`config.mk`:
```
export PLATFORM = asap7
export DESIGN_NAME = lwe_decrypt_stream
export DESIGN_NICKNAME = d
export VERILOG_FILES = /design/src/rtl/lwe_decrypt_pkg.sv /design/src/rtl/lwe_decrypt_lane_mac.sv /design/src/rtl/lwe_decrypt_stream.sv
export SDC_FILE = /design/constraint.sdc
export NUM_CORES = 1
export LEC_CHECK = 0
export BUFFER_PORTS_ARGS = -buffer_cell BUFx2_ASAP7_75t_R
export CORE_MARGIN = 1.2
export CORE_UTILIZATION = 43
export CORNER = BC
export CTS_CLUSTER_SIZE = 28
export DETAILED_ROUTE_END_ITERATION = 16
export SETUP_SLACK_MARGIN = 50.0
export SLEW_MARGIN = 15
export SYNTH_ARGS = -nofsm -noshare
export SYNTH_HDL_FRONTEND = slang
export SYNTH_HIERARCHICAL = 1
export SYNTH_MINIMUM_KEEP_SIZE = 0
export SYNTH_SLANG_ARGS = --single-unit
```
`constraint.sdc`:
```
# times in ps, capacitances in fF
create_clock -name clk -period 570 [get_ports clk]
set_clock_uncertainty 10 [all_clocks]
set_input_delay 85.5 -clock clk [delete_from_list [all_inputs] [get_ports clk]]
set_output_delay 85.5 -clock clk [all_outputs]
set_load 10 [all_outputs]
```
`src/rtl/lwe_decrypt_pkg.sv`:
```
// Shared definitions for the streaming LWE decrypt engine.
//   state_t         : FSM states (IDLE, ACCUM, HOLD)
//   calc_vec_len    : VEC_LEN = DIMENSION + 1 (b term plus n a-terms)
//   calc_beats      : BEATS = ceil(VEC_LEN / PARALLEL)
//   calc_round_half : ROUND_HALF = Q / (2P), the rounding offset for decode
// Derived constants are functions because the dimensions are per-instance
// parameters of lwe_decrypt_stream.
package lwe_decrypt_pkg;

    typedef enum logic [1:0] {
        IDLE  = 2'd0,
        ACCUM = 2'd1,
        HOLD  = 2'd2
    } state_t;

    function automatic int calc_vec_len(input int dimension);
        return dimension + 1;
    endfunction

    function automatic int calc_beats(input int vec_len, input int parallel);
        return (vec_len + parallel - 1) / parallel;
    endfunction

    function automatic int calc_round_half(input int q, input int p);
        return q / (2 * p);
    endfunction

endpackage

```
`src/rtl/lwe_decrypt_lane_mac.sv`:
```
// Combinational beat reduction for lwe_decrypt_stream.
// Multiplies each sk/ct lane pair mod Q, drops lanes whose mask bit is low
// (vector positions past VEC_LEN on the final beat), and sums mod Q.
// Ports:
//   sk_entry  : PARALLEL x CIPHERTEXT_WIDTH secret-key lanes, lane 0 lowest
//   ct_entry  : PARALLEL x CIPHERTEXT_WIDTH ciphertext lanes
//   lane_mask : 1 = lane carries a real vector element
//   beat_sum  : sum of masked products, wrapped to CIPHERTEXT_WIDTH bits
module lwe_decrypt_lane_mac #(
    parameter int PARALLEL         = 1,
    parameter int CIPHERTEXT_WIDTH = 10
) (
    input  logic [PARALLEL*CIPHERTEXT_WIDTH-1:0] sk_entry,
    input  logic [PARALLEL*CIPHERTEXT_WIDTH-1:0] ct_entry,
    input  logic [PARALLEL-1:0]                  lane_mask,
    output logic [CIPHERTEXT_WIDTH-1:0]          beat_sum
);

    always_comb begin
        logic [CIPHERTEXT_WIDTH-1:0] prod;
        beat_sum = '0;
        prod     = '0;
        for (int unsigned i = 0; i < PARALLEL; i++) begin
            // Product evaluated at CIPHERTEXT_WIDTH bits: truncation is mod Q.
            prod = sk_entry[i*CIPHERTEXT_WIDTH +: CIPHERTEXT_WIDTH]
                 * ct_entry[i*CIPHERTEXT_WIDTH +: CIPHERTEXT_WIDTH];
            if (lane_mask[i]) begin
                beat_sum = beat_sum + prod;
            end
        end
    end

endmodule

```
`src/rtl/lwe_decrypt_stream.sv`:
```
// Streaming LWE decryption engine.
// Accepts PARALLEL-wide sk/ct beats over a valid/ready handshake, accumulates
// the dot product mod Q over BEATS beats, decodes it to a plaintext and holds
// it on an output valid/ready handshake.
// Ports:
//   clk, rst_n          : clock, asynchronous active-low reset
//   clear               : synchronous abort, drops partial or held result
//   in_valid, in_ready  : input beat handshake (in_ready depends on state only)
//   sk_entry, ct_entry  : PARALLEL x CIPHERTEXT_WIDTH lanes, lane 0 lowest index
//   out_valid, out_ready: result handshake
//   result              : decoded plaintext, stable while held
//   busy                : high in ACCUM or HOLD
// Configuration macro: LWE_DECRYPT_ROUNDING_EN selects the rounded decode;
// without it the low PLAINTEXT_WIDTH bits of the accumulator are returned.
module lwe_decrypt_stream
    import lwe_decrypt_pkg::*;
#(
    parameter int PLAINTEXT_MODULUS  = 64,
    parameter int PLAINTEXT_WIDTH    = 6,
    parameter int CIPHERTEXT_MODULUS = 1024,
    parameter int CIPHERTEXT_WIDTH   = 10,
    parameter int DIMENSION          = 10,
    parameter int PARALLEL           = 1
) (
    input  logic                                 clk,
    input  logic                                 rst_n,
    input  logic                                 clear,
    input  logic                                 in_valid,
    output logic                                 in_ready,
    input  logic [PARALLEL*CIPHERTEXT_WIDTH-1:0] sk_entry,
    input  logic [PARALLEL*CIPHERTEXT_WIDTH-1:0] ct_entry,
    output logic                                 out_valid,
    input  logic                                 out_ready,
    output logic [PLAINTEXT_WIDTH-1:0]           result,
    output logic                                 busy
);

    localparam int VEC_LEN = calc_vec_len(DIMENSION);
    localparam int BEATS   = calc_beats(VEC_LEN, PARALLEL);
    localparam int CNT_W   = (BEATS > 1) ? $clog2(BEATS) : 1;

    generate
        if (PLAINTEXT_MODULUS != (1 << PLAINTEXT_WIDTH) ||
            CIPHERTEXT_MODULUS != (1 << CIPHERTEXT_WIDTH) ||
            CIPHERTEXT_WIDTH <= PLAINTEXT_WIDTH ||
            PARALLEL < 1 || PARALLEL > VEC_LEN) begin : g_bad_cfg
            $error("lwe_decrypt_stream: inconsistent parameters");
        end
    endgenerate

    state_t                      state;
    logic [CIPHERTEXT_WIDTH-1:0] acc;
    logic [CNT_W-1:0]            cnt;
    logic [PARALLEL-1:0]         lane_mask;
    logic [CIPHERTEXT_WIDTH-1:0] beat_sum;
    logic [CIPHERTEXT_WIDTH-1:0] acc_next;
    logic [PLAINTEXT_WIDTH-1:0]  decoded;
    logic                        last_beat;
    logic                        accept;

    assign in_ready  = (state != HOLD);
    assign out_valid = (state == HOLD);
    assign busy      = (state != IDLE);
    assign accept    = in_valid && in_ready;
    assign last_beat = (cnt == CNT_W'(BEATS - 1));

    // Lane i of beat cnt holds vector index cnt*PARALLEL+i; only the final
    // beat can carry indices past VEC_LEN.
    always_comb begin
        lane_mask = '0;
        for (int unsigned i = 0; i < PARALLEL; i++) begin
            lane_mask[i] = (int'(cnt) * PARALLEL + int'(i)) < VEC_LEN;
        end
    end

    lwe_decrypt_lane_mac #(
        .PARALLEL        (PARALLEL),
        .CIPHERTEXT_WIDTH(CIPHERTEXT_WIDTH)
    ) u_lane_mac (
        .sk_entry (sk_entry),
        .ct_entry (ct_entry),
        .lane_mask(lane_mask),
        .beat_sum (beat_sum)
    );

    // acc still holds the previous ciphertext while IDLE, so the first beat
    // loads rather than adds.
    assign acc_next = (state == IDLE) ? beat_sum : acc + beat_sum;

`ifdef LWE_DECRYPT_ROUNDING_EN
    localparam logic [CIPHERTEXT_WIDTH:0] ROUND_HALF =
        (CIPHERTEXT_WIDTH+1)'(calc_round_half(CIPHERTEXT_MODULUS, PLAINTEXT_MODULUS));

    logic [CIPHERTEXT_WIDTH:0] rounded;

    // The carry bit weighs exactly P after the shift, so dropping it wraps
    // values near Q to 0.
    assign rounded = {1'b0, acc_next} + ROUND_HALF;
    assign decoded = PLAINTEXT_WIDTH'(rounded >> (CIPHERTEXT_WIDTH - PLAINTEXT_WIDTH));
`else
    assign decoded = acc_next[PLAINTEXT_WIDTH-1:0];
`endif

    always_ff @(posedge clk or negedge rst_n) begin
        if (!rst_n) begin
            state  <= IDLE;
            acc    <= '0;
            cnt    <= '0;
            result <= '0;
        end else if (clear) begin
            state <= IDLE;
            acc   <= '0;
            cnt   <= '0;
        end else begin
            case (state)
                IDLE: begin
                    if (accept) begin
                        acc <= acc_next;
                        if (BEATS == 1) begin
                            result <= decoded;
                            state  <= HOLD;
                        end else begin
                            cnt   <= CNT_W'(1);
                            state <= ACCUM;
                        end
                    end
                end
                ACCUM: begin
                    if (accept) begin
                        acc <= acc_next;
                        if (last_beat) begin
                            result <= decoded;
                            cnt    <= '0;
                            state  <= HOLD;
                        end else begin
                            cnt <= cnt + CNT_W'(1);
                        end
                    end
                end
                HOLD: begin
                    if (out_ready) begin
                        state <= IDLE;
                    end
                end
                default: begin
                    state <= IDLE;
                end
            endcase
        end
    end

endmodule

```
==> flow_metrics.env, run 1 <==
export IMPL_outcome="complete, no violations"
export IMPL_synth_cells=213
export IMPL_start_util=0.453
export IMPL_drv_slew=0
export IMPL_tns_ps=0
export IMPL_ff2ff_setup_slack_ps=267
export IMPL_clockBufferDepth=2
export IMPL_multi_input_area_um2=17.0
export IMPL_place_area_um2=29.8
export IMPL_power_leakage_nw=17.6
export IMPL_hpwl_um=355
export IMPL_hold_viol=0
export IMPL_fin_area_um2=30.2
export IMPL_gr_usage_all_layers=0.0517
export IMPL_numPortBuffers=25
export IMPL_cts_repair_resized=0
export IMPL_grt_pass1_wl_um=742
export IMPL_worstPathMaxFanout=7
export IMPL_endpoint_kind="flop"
export IMPL_drc=0
export IMPL_area_growth_pct=12.8
export IMPL_die_width_um=10.3
export IMPL_cts_buffers=3
export IMPL_drt_initial_drc_count=34
export IMPL_postCtsSetupBuffers=0
export IMPL_layout_commonest_cell="INVx1"
export IMPL_clockRootBuffer="BUFx2"
export IMPL_stdcell_count=304
export IMPL_viasPerCell=5.95
export IMPL_irDropWorstVdd_v=0.00146
export IMPL_layout_common_cells="INVx1 (35), AND2x2 (32), BUFx2 (28), DFFASRHQNx1 (18), TIEHIx1 (18)"
export IMPL_grt_max_degree=19
export IMPL_diodes=0
export IMPL_max_freq_ghz=2.27
export IMPL_grt_pass1_vias=1638
export IMPL_p_total_mw=0.171
export IMPL_clock_latency_ps=34
export IMPL_holdWs_ps=28.5
export IMPL_ant_nets=0
export IMPL_hold_path_class="flop to flop"
export IMPL_avgSynthCellArea_um2=0.126
export IMPL_fin_crit_ps=440
export IMPL_fill_cells=326
export IMPL_crit_path_top_delay_cell="FAx1"
export IMPL_cap_violations=0
export IMPL_cts_hold_buf=0
export IMPL_dr_pass1_iters=2
export IMPL_fin_ws_ps=130
export IMPL_critPathArrivalTime_ps=451
export IMPL_p_per_area_nw_per_um2=5670
export IMPL_cpMostUsedCell="XNOR2x2"
export IMPL_grt_overflow=0
export IMPL_fp_dieH_um=10.3
export IMPL_dieArea_um2=106
export IMPL_cp_start_kind="input pin"
export IMPL_clk_pin_slew_ps=23
export IMPL_register_area_um2=6.82
export IMPL_wl_m3_um=187
export IMPL_vias=1810
export IMPL_yosys_warnings=33
export IMPL_crit_type="input pin to flop"
export IMPL_wl_m4_um=31
export IMPL_wirelength_um=436
export IMPL_cp_slowest_stage_delay_ps=35
export IMPL_critPathRequiredTime_ps=581
export IMPL_dp_worst_setup_slack_ps=92.8
export IMPL_cts_tree="built"
export IMPL_cts_sinks=18
export IMPL_crit_chain="BUFx2 -> AND2x2 -> XNOR2x2 -> XNOR2x2 -> FAx1 -> INVx1 -> AND3x2 -> NOR2x1 -> XNOR2x2 -> FAx1 -> AND2x2 -> AO21x1 -> AO32x2 -> NAND3x1 -> AND4x1 -> OA31x2"
export IMPL_rows=28
export IMPL_fin_crit_sh=0.772
export IMPL_cts_htree_levels=1
export IMPL_top_layer_used="M5"
export IMPL_drt_m2_wl_um=199
export IMPL_synth_area_um2=26.8
export IMPL_tightest_slew_ps=73.7
export IMPL_place_congestion=0.570
export IMPL_dp_cells=300
export IMPL_wire_per_inst_um=1.43
export IMPL_rsz0062_at_grt="false"
export IMPL_coreArea_um2=59.2
export IMPL_relSlewSlack=0.770
export IMPL_drive_gt1_frac=0.419
export IMPL_nets=283
export IMPL_final_util=0.511
export IMPL_setup_viol=0
export IMPL_num_io_pins=34
## final timing paths
path / from / end / depth (start not counted)
setup reg to reg: cnt[0]$_DFFE_PN0P_ / acc[4]$_DFFE_PN0P_ / 10
setup / recovery: sk_entry[2] / result[5]$_DFFE_PN0P_ / 16
max in group asynchronous: rst_n / result[5]$_DFFE_PN0P_ / 1
min in group asynchronous: rst_n / result[1]$_DFFE_PN0P_ / 1
hold / removal: result[1]$_DFFE_PN0P_ / result[1]$_DFFE_PN0P_ / 1
hold reg to reg: result[1]$_DFFE_PN0P_ / result[1]$_DFFE_PN0P_ / 1
## registers in the layout (all words and copies together), names as in the netlist
name	cells
acc	6
state	2
cnt	4
result	6
## routing by layer
layer | up-vias | track usage
M5 | 0 | 0.0158
M1 | 730 | -
M7 | - | 0
M3 | 61 | 0.0884
M4 | 16 | 0.0205
M6 | 0 | 0
M2 | 1003 | 0.129
## report_power, final
group,internal [mW],switching (mW),total (mW)
registers,0.0385,0.00375,0.0422
logic,0.0473,0.0517,0.0990
clock network,0.0150,0.0152,0.0302
## worst max-delay path, delay by kind of cell
kind	cells	cell delay, ps
simple gates	6	128
xor+xnor	3	71
fa+ha+maj	2	65
buf+inv	2	31
compound gates	3	68
## cell type report
type	count	area share
Sequential cell	18	0.226
Inverter	39	0.0593
Multi-Input combinational cell	144	0.562
Timing Repair Buffer	25	0.0603
Clock buffer	4	0.0130
Tie cell	18	0.0260
Tap cell	56	0.0540
No activity file was read; power rests on OpenSTA's default activity.
==> run 2, diff against run 1 <==
- clock period: 570 -> 442 ps (I/O delays scaled with it)
==> flow_metrics.env, run 2 (synthesis gave the netlist of run 1 again) <==
export IMPL_outcome="complete, no violations"
export IMPL_setup_viol=0
export IMPL_cts_sinks=18
export IMPL_nets=291
export IMPL_critPathRequiredTime_ps=454
export IMPL_clockBufferDepth=2
export IMPL_cp_num_buf_inv=2
export IMPL_drt_initial_drc_count=52
export IMPL_holdWs_ps=27.1
export IMPL_grt_max_degree=19
export IMPL_fin_area_um2=31.8
export IMPL_final_util=0.537
export IMPL_cts_htree_levels=1
export IMPL_layout_commonest_cell="INVx1"
export IMPL_drive_gt1_frac=0.441
export IMPL_hold_viol=0
export IMPL_cts_buffers=3
export IMPL_viasPerCell=5.79
export IMPL_cp_slowest_stage_delay_ps=33
export IMPL_critPathArrivalTime_ps=400
export IMPL_diodes=0
export IMPL_clk_pin_slew_ps=24
export IMPL_wire_per_inst_um=1.40
export IMPL_clock_latency_ps=34
export IMPL_cap_violations=0
export IMPL_reg2reg_from="cnt[0]$_DFFE_PN0P_"
export IMPL_fp_dieH_um=10.3
export IMPL_layout_common_cells="INVx1 (35), AND2x2 (29), BUFx2 (24), DFFASRHQNx1 (18), TIEHIx1 (18)"
export IMPL_p_total_mw=0.229
export IMPL_drv_slew=0
export IMPL_fin_crit_ps=389
export IMPL_rows=28
export IMPL_power_leakage_nw=19.1
export IMPL_reg2reg_depth=10
export IMPL_irDropWorstVdd_v=0.00216
export IMPL_gr_usage_all_layers=0.0512
export IMPL_hold_path_class="input pin to async pin"
export IMPL_fin_crit_sh=0.879
export IMPL_worstPathMaxFanout=4
export IMPL_cts_hold_buf=0
export IMPL_wirelength_um=437
export IMPL_grt_pass1_vias=1666
export IMPL_start_util=0.453
export IMPL_ant_nets=0
export IMPL_p_per_area_nw_per_um2=7190
export IMPL_tightest_slew_ps=71.2
export IMPL_area_growth_pct=18.6
export IMPL_drc=0
export IMPL_ff2ff_setup_slack_ps=141
export IMPL_cpMostUsedCell="XNOR2x2"
export IMPL_crit_type="input pin to flop"
export IMPL_max_freq_ghz=2.57
export IMPL_reg_largest_list="acc (6), result (6), cnt (4)"
export IMPL_numPortBuffers=25
export IMPL_fill_cells=341
export IMPL_dr_pass1_iters=4
export IMPL_crit_family="simple AND/OR/NAND/NOR gates"
export IMPL_vias=1808
export IMPL_coreArea_um2=59.2
export IMPL_relSlewSlack=0.777
export IMPL_hpwl_um=363
export IMPL_dieArea_um2=106
export IMPL_endpoint_kind="flop"
export IMPL_cp_start_kind="input pin"
export IMPL_r2r_end="acc[4]$_DFFE_PN0P_"
export IMPL_grt_pass1_wl_um=738
export IMPL_place_area_um2=30.6
export IMPL_place_congestion=0.566
export IMPL_die_width_um=10.3
export IMPL_crit_chain="BUFx12f -> AND2x4 -> XNOR2x2 -> XNOR2x2 -> FAx1 -> INVx1 -> AND3x4 -> NOR2x2 -> XNOR2x2 -> FAx1 -> AND2x2 -> AO21x1 -> AO32x2 -> NAND3x1 -> AND4x1 -> OA31x2"
export IMPL_clockRootBuffer="BUFx2"
export IMPL_crit_path_top_delay_cell="FAx1"
export IMPL_tns_ps=0
export IMPL_crit_cells=16
export IMPL_rsz0062_at_grt="true"
export IMPL_num_io_pins=34
export IMPL_cts_tree="built"
export IMPL_grt_overflow=0
[run 2: per-stage QoR]
step                setup slack (ps)  instances
detailed placement              4.66        305
global placement                7.20        305
global route                    42.7        312
finish                          53.4        312
floorplan                       8.10        230
CTS                             50.4        312
[run 2: how the worst max path moves through the flow]
stage | start | to | slack [ps]
floorplan | sk_entry[2] | result[5]$_DFFE_PN0P_ | 8
global placement | sk_entry[2] | result[5]$_DFFE_PN0P_ | 7
CTS | sk_entry[3] | result[5]$_DFFE_PN0P_ | 50
detailed placement | ct_entry[2] | result[5]$_DFFE_PN0P_ | 5
finish | ct_entry[2] | result[5]$_DFFE_PN0P_ | 53
global route | ct_entry[2] | result[5]$_DFFE_PN0P_ | 43
[run 2: cell type report]
cell class	count	area, µm²	area share
multi-input combinational	144	17.4	0.548
sequential	18	6.82	0.215
timing repair buffer	33	2.93	0.0922
inverter	39	1.79	0.0564
tap	56	1.63	0.0514
tie	18	0.787	0.0248
clock buffer	4	0.394	0.0124
[run 2: what timing repair did]
action / in CTS / in global routing
pin swaps: 12 / 3
gates resized for setup: 1 / 14
setup buffers: 3 / 0
setup endpoints to repair: 2 / 2
[run 2: metal layers]
layer	wire length, µm	share of wire	track usage	vias up
M1	-	-	-	745
M2	189	0.43	0.121	979
M3	198	0.45	0.0953	66
M4	34	0.078	0.0219	18
M5	14	0.032	0.0112	0
M6	0	0	0	0
M7	0	0	0	-
[run 2: where the power goes]
group	switching, mW	leakage [nW]	internal, mW
Clock	0.0190	0.283	0.0193
Combinational	0.0691	16.8	0.0666
Sequential	0.00484	2.01	0.0497
Total	0.0930	19.1	0.136
[run 2: worst reg2reg max path, delay by kind of cell, from the launching register on]
kind,cells,stage delay (ps)
and+or+nand+nor,4,98
adders and majority gates,3,65
DFF,1,55
AOI/OAI and AO/OA,2,39
xor gates and xnor gates,1,25
==> run 3, diff against run 2 <==
- PLACE_DENSITY: default -> 0.66
- clock period: 442 -> 330 ps (I/O delays scaled with it)
==> flow_metrics.env, run 3 (synthesis gave the netlist of run 1 again) <==
export IMPL_outcome="complete, but fails checks"
export IMPL_violations="setup timing"
export IMPL_critPathRequiredTime_ps=342
export IMPL_cts_hold_buf=0
export IMPL_hpwl_um=376
export IMPL_place_congestion=0.588
export IMPL_wirelength_um=458
export IMPL_hold_path_class="input pin to async pin"
export IMPL_p_per_area_nw_per_um2=9570
export IMPL_power_leakage_nw=21.0
export IMPL_fin_crit_ps=367
export IMPL_fin_ws_ps=-36.6
export IMPL_coreArea_um2=59.2
export IMPL_start_util=0.453
export IMPL_irDropWorstVdd_v=0.00260
export IMPL_drv_slew=0
export IMPL_reg_largest_list="acc (6), result (6), cnt (4)"
export IMPL_clk_pin_slew_ps=22
export IMPL_clock_latency_ps=34
export IMPL_p_total_mw=0.322
export IMPL_cap_violations=0
export IMPL_holdWs_ps=9.80
export IMPL_wl_m4_um=33
export IMPL_ant_nets=0
export IMPL_endpoint_kind="flop"
export IMPL_wire_per_inst_um=1.39
export IMPL_cts_sinks=18
export IMPL_cp_start_kind="input pin"
export IMPL_dr_pass1_iters=3
export IMPL_viasPerCell=5.89
export IMPL_setup_viol=2
export IMPL_fin_crit_sh=1.11
export IMPL_layout_commonest_cell="INVx1"
export IMPL_grt_pass1_vias=1879
export IMPL_die_width_um=10.3
export IMPL_clockRootBuffer="BUFx2"
export IMPL_area_growth_pct=25.7
export IMPL_num_io_pins=34
export IMPL_gr_usage_all_layers=0.0546
export IMPL_clockBufferDepth=2
export IMPL_rows=28
export IMPL_grt_max_degree=19
export IMPL_tns_ps=-70.0
export IMPL_nets=308
export IMPL_drc=0
export IMPL_drt_m2_wl_um=189
export IMPL_numPortBuffers=25
export IMPL_rsz0062_at_grt="true"
export IMPL_relSlewSlack=0.782
export IMPL_cts_htree_levels=1
export IMPL_layout_common_cells="INVx1 (33), AND2x2 (27), BUFx2 (24), BUFx3 (23)"
export IMPL_max_freq_ghz=2.73
export IMPL_cts_buffers=3
export IMPL_top_layer_used="M5"
export IMPL_dieArea_um2=106
export IMPL_grt_overflow=0
export IMPL_fp_dieH_um=10.3
export IMPL_hold_viol=0
export IMPL_cts_tree="built"
export IMPL_drt_initial_drc_count=36
export IMPL_critPathArrivalTime_ps=378
export IMPL_crit_type="input pin to flop"
export IMPL_worstPathMaxFanout=4
export IMPL_grt_pass1_wl_um=794
export IMPL_vias=1939
export IMPL_tightest_slew_ps=69.9
export IMPL_wl_m3_um=213
export IMPL_drive_gt1_frac=0.495
export IMPL_diodes=0
## run 3: cell types whose count changed in the layout (fill, tap and decap cells not counted), sizes merged
cell and change:
BUF +17
## run 3: metrics by stage
step	cells	worst slack [ps]	area (µm²)	utilization
2_1_floorplan	230	-87.1	28.4	-
3_3_place_gp	322	-81.7	32.2	0.544
3_5_place_dp	322	-84.7	32.2	0.544
4_1_cts	328	-37.2	33.4	0.564
5_1_grt	329	-46.5	33.7	0.569
6_report	329	-36.6	33.7	0.569
## run 3: final timing paths
kind,from,to,slack (ps),depth (start not counted)
max reg2reg,cnt[1]$_DFFE_PN0P_,acc[4]$_DFFE_PN0P_,53,10
max,ct_entry[1],result[5]$_DFFE_PN0P_,-37,16
max in group asynchronous,rst_n,acc[1]$_DFFE_PN0P_,288,1
min reg2reg,result[1]$_DFFE_PN0P_,result[1]$_DFFE_PN0P_,28,1
min in group clk,out_ready,state[1]$_DFFE_PN0P_,17,3
min,rst_n,state[1]$_DFFE_PN0P_,10,1
## run 3: area by class of cell
cell class	instances	area, µm²
tie cells	18	0.787
well taps	56	1.63
fillers	344	25.5
clock buffers	4	0.394
multi-input cells	144	17.6
inverters	39	1.82
repair buffers	50	4.65
flip-flops and latches	18	6.82
## run 3: critical path, stage by stage
cell and delay, ps:
BUFx12f 10, AND2x4 14, XNOR2x2 20, XNOR2x2 26, FAx1 26, INVx1 14
AND3x4 21, NOR2x2 8, XNOR2x2 27, FAx1 33, AND2x2 19, AO21x1 14
AO32x2 31, NAND3x1 17, AND4x1 25, OA31x2 20
## run 3: timing repair
action / in CTS / in global routing
endpoints found under the setup margin: 8 / 8
setup buffers: 2 / 1
endpoints found under the hold margin: 0 / 0
resized for setup: 18 / 3
gates cloned: 0 / 0
pin swaps: 17 / 4
## run 3: power by group
part | internal (mW) | total (mW) | leakage (nW) | switching, mW
Combinational | 0.102 | 0.198 | 18.7 | 0.0961
Clock | 0.0259 | 0.0518 | 0.283 | 0.0259
Sequential | 0.0665 | 0.0725 | 2.01 | 0.00598
Total | 0.194 | 0.322 | 21.0 | 0.128
## run 3: metal layers
| layer | global-route usage | vias to the layer above |
|---|---|---|
| M1 | - | 778 |
| M7 | 0 | - |
| M4 | 0.0190 | 17 |
| M6 | 0 | 0 |
| M3 | 0.103 | 91 |
| M5 | 0.0158 | 0 |
| M2 | 0.128 | 1053 |
